===== src/rtl/csa_accumulator.sv =====
// Sequential multi-operand adder: keeps the running total in carry-save form
// (one 3:2 compression per beat) and resolves once with a single carry-propagate add.
module csa_accumulator #(
    parameter int W     = 4,
    parameter int N_MAX = 16,
    localparam int RW   = W + $clog2(N_MAX),
    localparam int CW   = $clog2(N_MAX) + 1
) (
    input  logic          clk,
    input  logic          rst_n,
    input  logic          in_valid,
    output logic          in_ready,
    input  logic [W-1:0]  in_data,
    input  logic          in_last,
    output logic          out_valid,
    input  logic          out_ready,
    output logic [RW-1:0] out_sum,
    output logic [CW-1:0] out_count,
    output logic          out_ovf
);

    // state   | meaning
    // ACCUM   | accepting operands, compressing into the carry-save pair
    // RESOLVE | one-cycle carry-propagate add of S and C
    // DONE    | result presented, waiting for out_ready
    typedef enum logic [1:0] {
        ACCUM   = 2'd0,
        RESOLVE = 2'd1,
        DONE    = 2'd2
    } state_t;

    localparam logic [CW-1:0] N_MAX_C = CW'(N_MAX);

    state_t        state_q, state_d;
    logic [RW-1:0] s_q, s_d;
    logic [RW-1:0] c_q, c_d;
    logic [CW-1:0] cnt_q, cnt_d;
    logic          ovf_q, ovf_d;
    logic [RW-1:0] out_sum_q, out_sum_d;
    logic [CW-1:0] out_count_q, out_count_d;
    logic          out_ovf_q, out_ovf_d;

    logic [RW-1:0] x;
    logic [RW-1:0] maj;

    assign x   = {{(RW-W){1'b0}}, in_data};
    assign maj = (s_q & c_q) | (s_q & x) | (c_q & x);

    always_comb begin
        state_d     = state_q;
        s_d         = s_q;
        c_d         = c_q;
        cnt_d       = cnt_q;
        ovf_d       = ovf_q;
        out_sum_d   = out_sum_q;
        out_count_d = out_count_q;
        out_ovf_d   = out_ovf_q;
        unique case (state_q)
            ACCUM: begin
                if (in_valid) begin
                    s_d = s_q ^ c_q ^ x;
                    c_d = {maj[RW-2:0], 1'b0};
                    if (cnt_q == N_MAX_C) begin
                        ovf_d = 1'b1;
                    end else begin
                        cnt_d = cnt_q + CW'(1);
                    end
                    if (in_last) begin
                        state_d = RESOLVE;
                    end
                end
            end
            RESOLVE: begin
                out_sum_d   = s_q + c_q;
                out_count_d = cnt_q;
                out_ovf_d   = ovf_q;
                state_d     = DONE;
            end
            DONE: begin
                if (out_ready) begin
                    s_d     = '0;
                    c_d     = '0;
                    cnt_d   = '0;
                    ovf_d   = 1'b0;
                    state_d = ACCUM;
                end
            end
            default: state_d = ACCUM;
        endcase
    end

    always_ff @(posedge clk or negedge rst_n) begin
        if (!rst_n) begin
            state_q     <= ACCUM;
            s_q         <= '0;
            c_q         <= '0;
            cnt_q       <= '0;
            ovf_q       <= 1'b0;
            out_sum_q   <= '0;
            out_count_q <= '0;
            out_ovf_q   <= 1'b0;
        end else begin
            state_q     <= state_d;
            s_q         <= s_d;
            c_q         <= c_d;
            cnt_q       <= cnt_d;
            ovf_q       <= ovf_d;
            out_sum_q   <= out_sum_d;
            out_count_q <= out_count_d;
            out_ovf_q   <= out_ovf_d;
        end
    end

    // Handshake flags come from the state alone so in_ready never loops back to in_valid.
    assign in_ready  = (state_q == ACCUM);
    assign out_valid = (state_q == DONE);
    assign out_sum   = out_sum_q;
    assign out_count = out_count_q;
    assign out_ovf   = out_ovf_q;

endmodule

===== config.mk =====
export PLATFORM = asap7
export DESIGN_NAME = csa_accumulator
export DESIGN_NICKNAME = d
export VERILOG_FILES = /design/src/rtl/csa_accumulator.sv
export SDC_FILE = /design/constraint.sdc
export NUM_CORES = 1
export LEC_CHECK = 0
export ABC_CLOCK_PERIOD_IN_PS = 599
export BUFFER_PORTS_ARGS = -buffer_cell BUFx4_ASAP7_75t_R
export CAP_MARGIN = 20
export CORE_MARGIN = 1.2
export CORE_UTILIZATION = 35
export CORNER = BC
export DETAILED_ROUTE_END_ITERATION = 8
export PLACE_DENSITY = 0.57
export SLEW_MARGIN = 20
export SYNTH_ARGS = -nofsm -noshare
export SYNTH_HDL_FRONTEND = slang
export SYNTH_SLANG_ARGS = --single-unit
export TNS_END_PERCENT = 1

===== constraint.sdc =====
# times in ps, capacitances in fF
create_clock -name clk -period 599 [get_ports clk]
set_clock_uncertainty 15 [all_clocks]
set_input_delay 0 -clock clk [delete_from_list [all_inputs] [get_ports clk]]
set_output_delay 0 -clock clk [all_outputs]
set_load 2 [all_outputs]

### Word level (Yosys, flattened, before mapping)

Cells that the tools add are included.

* output and inout port bits: 16
* word-level logic and storage cells: 48
* register bits after elaboration: 38

* $add $sub $neg: 2
* bitwise gates (word level): 7
* mux-type cells: 17
* eq/ne operators: 8
* reductions and logical operators: 6

Operators by type and width (count)
* one-hot mux 8 bit (2 select lines): 2
* two-way mux 8 bit: 3
* two-way mux 5 bit: 3
* AND 7 x 4 -> 7 bit: 2
* OR 7 bit: 2
* one-hot mux 5 bit (2 select lines): 1
* adder 8 bit: 1
* AND reduction 4 bit: 2
* bitwise XOR 8 x 4 -> 8 bit: 1
* bitwise XOR 8 bit: 1
* AND 7 bit: 1
* two-way mux 2 bit: 3
* inequality test 2 x 1 -> 1 bit (second input constant): 3
* one-hot mux 2 bit (3 select lines): 1
* AND reduction 3 bit: 2
* adder 5 x 1 -> 5 bit (second input constant): 1
* == test 5 bit (second input constant): 1
* inequality test 2 bit (second input constant): 2
* two-way mux 1 bit: 3
* == test 2 x 1 -> 1 bit (second input constant): 1
* == test 2 bit (second input constant): 1
* zero test 2 bit: 1
* one-hot mux 1 bit (2 select lines): 1
* nonzero test 2 bit: 1

### Longest topological paths before layout

Gate-level depths: netlist of the first run.

* word-level depth: 5
* gate-level depth with buffers: 7

### Worst setup path after synthesis of the first run

Ideal clock, no wire load.

* path type: reg-to-reg
* start: register s_q[1]
* end: register out_sum_q[7], in the netlist out_sum[7]
* setup slack: 388.1 ps
* cell stages (with the launch flop): 8
* period minus slack after synthesis: 210.9 ps
* buffers on the path: 0
* arrival time: 181.2 ps
* cell sequence: DFFASRHQNx1 > NOR2x1 > FAx1 > AO21x1 > AO221x2 > NAND2x1 > XNOR2x2 > OA21x2

* cells in the longest elaborated chain, start to end: 1

RTL lines
* start: declaration: line 35 `logic [RW-1:0] s_q, s_d;`
* start signal: assignment: line 95 `s_q <= '0;`
* start signal: assignment: line 104 `s_q <= s_d;`
* adder 8 bit: line 74 `out_sum_d = s_q + c_q;`
* end signal: assignment: line 108 `out_sum_q <= out_sum_d;`
* end: declaration: line 39 `logic [RW-1:0] out_sum_q, out_sum_d;`

Every way passes these cells.
A chain may end at the register's enable or synchronous reset.

### Final worst setup path of the first run

* start: register state_q[1]
* end: register cnt_q[4]

* cells in the longest elaborated chain, start to end: 3
* elaborated cells on any way between the ends: 8

RTL lines
* start: declaration: line 34 `state_t state_q, state_d;`
* start signal: assignment: line 103 `state_q <= state_d;`
* == test 2 bit or zero test 2 bit (tied branches): line 58 `unique case (state_q)`
* inequality test 2 x 1 -> 1 bit (no source line) (tied with other cells)
* AND reduction 4 bit (no source line)
* end signal: assignment: line 106 `cnt_q <= cnt_d;`
* end: declaration: line 37 `logic [CW-1:0] cnt_q, cnt_d;`

Several ways; a longest one is shown, not always the timed one.

==> flow_summary.toml, run 1 <==
[floorplanning]
rows = 34
die-area_um2 = 138.9
core_um2 = 85.76
initial_utilization_pct = 35.96
ios = 25
die_w_um = 11.79
die_height_um = 11.79

[cts]
cts_tree = "done"
clk_path_buf_depth = 2
insertion_delay_ps = 38
clkTransAtPathRegs_ps = 24
cts_resized = 0
htreeDepth = 2
clock_sinks = 37
cts_buffers = 5
cts_root_buf = "BUFx2"

[drt]
wl_m2_um = 227
vias = 2072
routedWlPerCell_um = 1.531
route.antenna.remaining_nets = 0
drcViolationCount = 0
vias_per_cell = 5.820
wl_m3_um = 257
wl_um = 545
dr_wl_m4_um = 43
detail_route.first_pass.iterations = 3
drtIter0Drc = 76

[logic_synthesis]
ys_warn_count = 1
ys_seq_area_share_pct = 45.48
syn_area_per_cell_um2 = 0.1475
yosys_most_used_dff = "DFFASRHQNx1"
synth_cells = 209
ys_seq_elements = 37
syn_area_um2 = 30.84
ys_async_sr_fraction_pct = 100.0
synth.distinct_cells = 33

[global_route]
grt_pass1_vias = 1948
grt_overflow = 0
grt_pass1_wl_um = 933
grt_max_degree = 38
track_usage_pct = 5.195

[status]
outcome = "finished clean"

[power]
irDropWorstVdd_uv = 1781
powerDensity_nw_per_um2 = 12740
totalPowerFinal_mw = 0.4842
leakagePower_nw = 18.28

[sta]
final.setup.tns_ps = 0
layout_min_cycle_time_ps = 277.1
relSlewSlack_pct = 61.44
finalHoldViolCount = 0
timing.fmax_mhz = 3609
period_share_pct = 46.25
setup_viol = 0
rsz0062_at_grt = "false"
worst_pin_slew_ps = 123.4
final-max-slew-violation-count = 0

[place]
port_buffers = 24
hpwl_um = 395.6
place_congestion = 0.5340

[final_layout]
syn2layout_area_growth_pct = 23.21
nets = 298
n_antenna_cell = 0
drive_above_1_share_pct = 39.93
fill_cells = 451
mostFrequentLayoutCells = "DFFASRHQNx1 (37), TIEHIx1 (37), BUFx2 (31)"

[hold_path]
hold_class = "primary input to async pin"

[setup_path]
cp_max_fo = 16
crit_path_end_kind = "flop"
startpoint_type = "flop"
cp_data_arrival_time_ps = 287
crit_type = "flop to flop"
cp.required_ps = 609

[run]
drv_cap = 0
cells by family (layout without fill, tap and decap cells):
group                      Yosys count  after routing  synth area share, %
AOI/OAI and AO/OA                   63             63                22.55
xor gates and xnor gates            14             14                7.376
adders and majority gates            6              6                2.790
buffers and inverters               44             87                8.605
DFF                                 37             37                45.48
other                                1             37               0.1418
and+or+nand+nor                     44             44                13.05
worst max-delay path: stages (launching register included):
cell	delay (ps)
DFFASRHQNx1	75
NAND3x1	63
OA31x2	49
OR5x1	29
XNOR2x1	16
AND2x2	16
state kept, by name, indices dropped and copies added, names as in the netlist:
name	count
c_q	7
cnt_q	5
out_count	5
out_ovf	1
out_sum	8
ovf_q	1
s_q	8
state_q	2
synthesized netlist by cell type (2+ instances only):
cell | n | area [um^2]
AND2x2 | 11 | 0.9623
AND3x1 | 6 | 0.5249
AND4x1 | 2 | 0.2041
AO21x1 | 15 | 1.312
AO22x1 | 3 | 0.3937
AO32x1 | 5 | 0.5832
BUFx2 | 8 | 0.5832
BUFx6f | 4 | 0.5832
DFFASRHQNx1 | 37 | 14.03
INVx1 | 30 | 1.312
MAJx2 | 5 | 0.6561
NAND2x1 | 8 | 0.6998
OA211x2 | 3 | 0.3499
OA21x2 | 19 | 1.939
OA22x2 | 3 | 0.4374
OAI21x1 | 10 | 1.166
OAI22x1 | 2 | 0.2916
OR2x2 | 2 | 0.1750
OR3x1 | 10 | 0.8748
OR5x1 | 2 | 0.2333
XNOR2x1 | 2 | 0.3499
XNOR2x2 | 6 | 0.9623
XOR2x2 | 6 | 0.9623
where the power goes:
group	switching (mW)	internal [mW]	total, mW
logic	0.0967	0.150	0.247
clock network	0.0292	0.0209	0.0501
registers	0.0451	0.142	0.187
total	0.171	0.313	0.484
per-stage QoR:
stage          instance area (um^2)  setup slack, ps  hold slack, ps  util (%)  cells
5_1_grt                       38.00            310.1           3.703     44.30    356
3_3_place_gp                  35.56            328.0         -0.2393     41.47    324
2_1_floorplan                 32.41            388.1          -31.90         -    245
4_1_cts                       38.00            319.5           4.192     44.30    356
3_5_place_dp                  35.56            324.6         -0.3601     41.47    324
6_report                      38.00            321.9           1.730     44.30    356
routing by layer:
| metal | GRT usage [%] | vias to the layer above | part of all wire [%] |
|---|---|---|---|
| M6 | 0 | 0 | 0 |
| M7 | 0 | - | 0 |
| M5 | 1.435 | 0 | 2.9 |
| M4 | 1.968 | 15 | 7.9 |
| M2 | 11.88 | 1154 | 42 |
| M3 | 10.14 | 86 | 47 |
| M1 | - | 817 | - |
layout make-up:
class	instances	area (um^2)	area share, %
Timing Repair Buffer	49	4.272	11.24
Multi-Input combinational cell	127	14.11	37.14
Inverter	31	1.371	3.607
Sequential cell	37	14.03	36.91
Clock buffer	7	0.6124	1.612
Tie cell	37	1.618	4.259
Tap cell	68	1.983	5.219
final timing paths:
path,startpoint,to,slack [ps],depth (start not counted)
worst max-delay path,state_q[1],cnt_q[4],322,5
worst min-delay path,rst_n,out_sum[4],2,4
worst max register to register,state_q[1],cnt_q[4],322,5
worst min register to register,c_q[7],c_q[7],32,1
max in group asynchronous,rst_n,cnt_q[2],538,4
min in group clk,in_valid,c_q[4],6,5
timing repair:
action | CTS | global route
setup endpoints to repair | 0 | 0
hold buffers | 25 | 0
endpoints found under the hold margin | 49 | 0
setup buffers | 0 | 0
Note: power is estimated with default switching activity, not from simulation.
==> run 2, diff against run 1 <==
--- a/config.mk
+++ b/config.mk
@@ -5,7 +5,7 @@
 export SDC_FILE = /design/constraint.sdc
 export NUM_CORES = 1
 export LEC_CHECK = 0
-export ABC_CLOCK_PERIOD_IN_PS = 599
+export ABC_CLOCK_PERIOD_IN_PS = 270
 export BUFFER_PORTS_ARGS = -buffer_cell BUFx4_ASAP7_75t_R
 export CAP_MARGIN = 20
 export CORE_MARGIN = 1.2
==> constraint.sdc (replaced) <==
# times in ps, capacitances in fF
create_clock -name clk -period 270 [get_ports clk]
set_clock_uncertainty 15 [all_clocks]
set_input_delay 0 -clock clk [delete_from_list [all_inputs] [get_ports clk]]
set_output_delay 0 -clock clk [all_outputs]
set_load 2 [all_outputs]
==> run 2 against run 1 <==
Compared with the run above:
- wire length is 1.3% higher
- critical path type unchanged
- sequential power is 120% higher
- global-route usage is 0.11 points higher
- non-clock buffer count is 2 higher
- highest routed layer unchanged
- clock power grew to 3.1 times the previous value
- combinational power is 120% higher
- total power is 130% higher
==> flow_summary.toml, run 2 (synthesis results as in run 1) <==
[status]
outcome = "finished clean"

[drt]
route.antenna.remaining_nets = 0
vias_per_cell = 5.928
routedWlPerCell_um = 1.538
drtIter0Drc = 51
drcViolationCount = 0
detail_route.first_pass.iterations = 4
wl_um = 552
vias = 2128

[cts]
clk_path_buf_depth = 2
insertion_delay_ps = 39
cts_setup_buffers = 0
clkTransAtPathRegs_ps = 27
cts_buffers = 5
cts_root_buf = "BUFx2"
cts_tree = "done"
htreeDepth = 2
clock_sinks = 37

[floorplanning]
rows = 34
die_height_um = 11.79
initial_utilization_pct = 35.96
die-area_um2 = 138.9
ios = 25
die_w_um = 11.79
core_um2 = 85.76

[final_layout]
drive_above_1_share_pct = 40.55
nets = 300
syn2layout_area_growth_pct = 24.87
mostFrequentLayoutCells = "DFFASRHQNx1 (37), TIEHIx1 (37), INVx1 (30), BUFx2 (30), BUFx4 (24)"
n_antenna_cell = 0

[sta]
relSlewSlack_pct = 61.00
setup_ws_ps = 41.21
layout_min_cycle_time_ps = 228.8
final-max-slew-violation-count = 0
timing.fmax_mhz = 4371
final.setup.tns_ps = 0
finalHoldViolCount = 0
period_share_pct = 84.74
setup_viol = 0
worst_pin_slew_ps = 124.8
rsz0062_at_grt = "false"

[hold_path]
hold_class = "primary input to async pin"

[power]
powerDensity_nw_per_um2 = 29020
leakagePower_nw = 18.81
irDropWorstVdd_uv = 4645

[place]
place_ws_ps = 46.36
hpwl_um = 394.3
port_buffers = 24
place_congestion = 0.5421

[setup_path]
crit_slowest_cell = "DFFASRHQNx1"
slowest_delay_ps = 69
cp_data_arrival_time_ps = 240
path_cells = "INVx2 -> OA31x2 -> OR5x1 -> XNOR2x1 -> AND2x2"
crit_path_end_kind = "flop"
startpoint_type = "flop"
crit_type = "flop to flop"
crit_path_start = "state_q[0]"
timing.rr.start = "state_q[0]"
cp_max_fo = 16
cp.required_ps = 281

[run]
drv_cap = 0

[global_route]
track_usage_pct = 5.309
grt_max_degree = 38
grt_pass1_wl_um = 954
grt_overflow = 0
grt_pass1_vias = 2018
[run 2: power breakdown]
group | switching (mW) | leakage (nW) | internal [mW]
Clock | 0.0695 | 0.750 | 0.0832
Sequential | 0.0983 | 4.18 | 0.315
Combinational | 0.216 | 13.9 | 0.336
Total | 0.384 | 18.8 | 0.734
[run 2: worst paths after layout]
kind,to,slack [ps],cells past startpoint
worst min register to register,c_q[7],32,1
worst max register to register,cnt_q[4],41,5
min in group clk,s_q[0],4,6
max in group asynchronous,c_q[6],208,4
worst min-delay path,out_sum[4],1,4
worst max-delay path,cnt_q[4],41,5
[run 2: layout make-up]
cell class	instances	area (um^2)
well taps	68	1.983
tie cells	37	1.618
flip-flops and latches	37	14.03
inverters	31	1.371
repair buffers	51	4.447
clock buffers	8	0.9477
fillers	478	47.25
multi-input cells	127	14.11
[run 2: through the flow]
stage | hold WS, ps | cell area, um^2 | std cells | power [mW] | utilization, %
floorplan | -31.90 | 32.41 | 245 | 0.8659 | -
global placement | -0.3369 | 35.74 | 326 | 0.9566 | 41.67
detailed placement | -0.2506 | 35.74 | 326 | 0.9580 | 41.67
CTS | 2.675 | 38.51 | 359 | 1.124 | 44.90
global route | 2.824 | 38.51 | 359 | 1.163 | 44.90
finish | 1.038 | 38.51 | 359 | 1.117 | 44.90
[run 2: critical path: cells and delay by family, from the launching register on]
family | cells | cell delay (ps)
compound gates | 1 | 44
flops | 1 | 69
buf+inv | 1 | 24
simple gates | 2 | 45
xor+xnor | 1 | 17
[run 2: layer usage]
| metal | track usage [%] | part of all wire, % | wire length [um] |
|---|---|---|---|
| M2 | 12.49 | 42 | 234 |
| M3 | 10.03 | 46 | 256 |
| M4 | 2.112 | 8.0 | 44 |
| M5 | 1.435 | 3.1 | 17 |
| M6 | 0 | 0 | 0 |
| M7 | 0 | 0 | 0 |
[run 2: timing repair]
item / in CTS / in global routing
gates resized for setup: 0 / 0
hold buffers: 25 / 0
hold endpoints to repair: 50 / 0
==> run 3, diff against run 2 <==
--- a/config.mk
+++ b/config.mk
@@ -5,14 +5,15 @@
 export SDC_FILE = /design/constraint.sdc
 export NUM_CORES = 1
 export LEC_CHECK = 0
-export ABC_CLOCK_PERIOD_IN_PS = 270
+export ABC_AREA = 1
+export ABC_CLOCK_PERIOD_IN_PS = 185
 export BUFFER_PORTS_ARGS = -buffer_cell BUFx4_ASAP7_75t_R
 export CAP_MARGIN = 20
 export CORE_MARGIN = 1.2
 export CORE_UTILIZATION = 35
 export CORNER = BC
 export DETAILED_ROUTE_END_ITERATION = 8
-export PLACE_DENSITY = 0.57
+export PLACE_DENSITY = 0.59
 export SLEW_MARGIN = 20
 export SYNTH_ARGS = -nofsm -noshare
 export SYNTH_HDL_FRONTEND = slang
==> constraint.sdc (replaced) <==
# times in ps, capacitances in fF
create_clock -name clk -period 185 [get_ports clk]
set_clock_uncertainty 15 [all_clocks]
set_input_delay 0 -clock clk [delete_from_list [all_inputs] [get_ports clk]]
set_output_delay 0 -clock clk [all_outputs]
set_load 2 [all_outputs]
==> run 3 against run 2 <==
Compared with the run above:
- the run now ends with negative setup slack unresolved
- final cell count rose by 12%
- global-route usage decreased by 0.069 points
- die area fell by 1.0%
- critical endpoint is now out_sum[5]
- sequential power rose by 13%
- combinational power grew 49%
- flip-flop and latch count unchanged
- clock power is 14% higher
- register-to-register slack worse by 48 ps
- sequential share of layout area fell by 2.2 points
==> flow_summary.toml, run 3 <==
[status]
outcome = "finished, violations left"
violations = "negative setup slack"

[drt]
detail_route.first_pass.iterations = 3
route.antenna.remaining_nets = 0
wl_um = 547
vias = 2169
vias_per_cell = 5.409
drtIter0Drc = 30
drcViolationCount = 0
routedWlPerCell_um = 1.364

[power]
irDropWorstVdd_uv = 7135
leakagePower_nw = 20.84
powerDensity_nw_per_um2 = 35660

[logic_synthesis]
synth.distinct_cells = 28
syn_area_um2 = 30.44
ys_seq_elements = 37
syn_area_per_cell_um2 = 0.1390
synthTopCellsByArea = "DFFASRHQNx1 (46%), NOR2x1 (8.6%), AO21x1 (6.6%)"
yosys_most_used_dff = "DFFASRHQNx1"
yosys.area.top_type = "DFFASRHQNx1"
synth_top_area_share_pct = 46.07
synthTopCellsByCount = "INVx1 (43), DFFASRHQNx1 (37), NOR2x1 (30), AO21x1 (23), AO32x1 (14)"
ys_warn_count = 1
ys_seq_area_share_pct = 46.07
synth_most_common_cell = "INVx1"
ys_async_sr_fraction_pct = 100.0
synth_cells = 219

[sta]
final-max-slew-violation-count = 0
relSlewSlack_pct = 62.17
finalHoldViolCount = 0
layout_min_cycle_time_ps = 191.8
setup_viol = 2
setup_ws_ps = -6.792
rsz0062_at_grt = "true"
worst_pin_slew_ps = 121.1
period_share_pct = 103.7
final.setup.tns_ps = -8.767
timing.fmax_mhz = 5214

[floorplanning]
die_w_um = 11.73
rows = 33
initial_utilization_pct = 37.00
die-area_um2 = 137.5
core_um2 = 82.27
ios = 25
die_height_um = 11.73

[cts]
cts_root_buf = "BUFx2"
clkTransAtPathRegs_ps = 28
cts_tree = "done"
cts_buffers = 5
htreeDepth = 2
clk_path_buf_depth = 2
insertion_delay_ps = 40
clock_sinks = 37

[global_route]
grt_max_degree = 38
grt_pass1_vias = 2040
grt_overflow = 0
track_usage_pct = 5.239
grt_pass1_wl_um = 935

[final_layout]
stdcell_count = 401
layout_commonest_cell = "INVx1"
nets = 344
fill_cells = 464
n_antenna_cell = 0
drive_above_1_share_pct = 35.22
mostFrequentLayoutCells = "INVx1 (41), DFFASRHQNx1 (37), TIEHIx1 (37)"
regArea_um2 = 14.03
syn2layout_area_growth_pct = 34.63
finalInstanceArea_um2 = 40.98
multi_input_area_um2 = 13.98

[setup_path]
cp_data_arrival_time_ps = 203
r2r_end = "out_sum[5]"
crit_type = "flop to flop"
path_buf_inv = 1
cp_common_cell = "NAND2x1"
cp_max_fo = 3
timing.rr.start = "c_q[1]"
path_cells = "NOR2x1 -> FAx1 -> INVx1 -> NAND2x1 -> NAND2x1 -> XOR2x2 -> AO21x2"
slowest_delay_ps = 51
crit_slowest_cell = "DFFASRHQNx1"
cp.required_ps = 197
startpoint_type = "flop"
r2r_setup_slack_ps = -7
rr_worst_depth = 7
crit_path_end_kind = "flop"
critPathTopFamily = "flip-flops"

[place]
port_buffers = 24
placedCellCount = 366
place_ws_ps = -11.07
hpwl_um = 425.8
place_congestion = 0.5216
place_area_um2 = 38.29

[hold_path]
hold_class = "primary input to async pin"

[run]
drv_cap = 0
[run 3: where the power goes]
| group | leakage, nW | internal [mW] | switching [mW] |
|---|---|---|---|
| Sequential | 3.98 | 0.391 | 0.0756 |
| Clock | 0.484 | 0.0675 | 0.107 |
| Combinational | 16.4 | 0.438 | 0.382 |
| Total | 20.8 | 0.897 | 0.565 |
[run 3: cell families after synthesis]
family / count (synthesis) / synth area share (%)
adder cells (fa/ha/maj): 1 / 0.6705
XOR/XNOR: 13 / 6.849
buffers and inverters: 49 / 7.854
AO/OA/AOI/OAI: 57 / 19.49
other: 1 / 0.1437
flip-flops: 37 / 46.07
AND/OR/NAND/NOR: 61 / 18.92
[run 3: worst min-delay path, cell delays in order]
cell and delay (ps):
BUFx2 10, BUFx2 11, BUFx4 16, BUFx2 50
[run 3: per-layer routing]
| layer | GRT usage (%) | up-vias | wire [um] |
|---|---|---|---|
| M5 | 1.448 | 0 | 15 |
| M6 | 0 | 0 | 0 |
| M2 | 12.64 | 1183 | 248 |
| M7 | 0 | - | 0 |
| M4 | 1.785 | 15 | 38 |
| M3 | 9.792 | 78 | 246 |
| M1 | - | 893 | - |
[run 3: area by class of cell]
cell class | instances | share of cell area (%)
clock buffers | 6 | 1.316
multi-input cells | 132 | 34.12
inverters | 45 | 4.980
clock inverters | 2 | 0.3913
repair buffers | 76 | 16.33
tie cells | 37 | 3.949
well taps | 66 | 4.696
flip-flops and latches | 37 | 34.22
[run 3: through the flow]
stage,power (mW),hold slack [ps],utilization (%)
after CTS,1.470,0.5776,49.73
after detailed placement,1.277,-1.759,46.54
final,1.461,1.751,49.81
after floorplan,1.045,-31.90,-
after global routing,1.523,0.5729,49.81
after global placement,1.273,-2.410,46.54
[run 3: how the worst max path moves through the flow]
stage	start	to	slack, ps	cells after the start
after floorplan	c_q[1]	out_sum[5]	-10	7
after global placement	c_q[1]	out_sum[5]	-8	7
after detailed placement	c_q[1]	out_sum[5]	-11	7
after CTS	c_q[1]	out_sum[5]	-7	7
after global routing	c_q[1]	out_sum[5]	-14	7
final	c_q[1]	out_sum[5]	-7	7
[run 3: what timing repair did]
item | CTS | global route
setup endpoints to repair | 2 | 5
pin swaps | 2 | 1
endpoints found under the hold margin | 52 | 1
hold buffers | 24 | 1
resized for setup | 0 | 0
setup buffers | 2 | 0
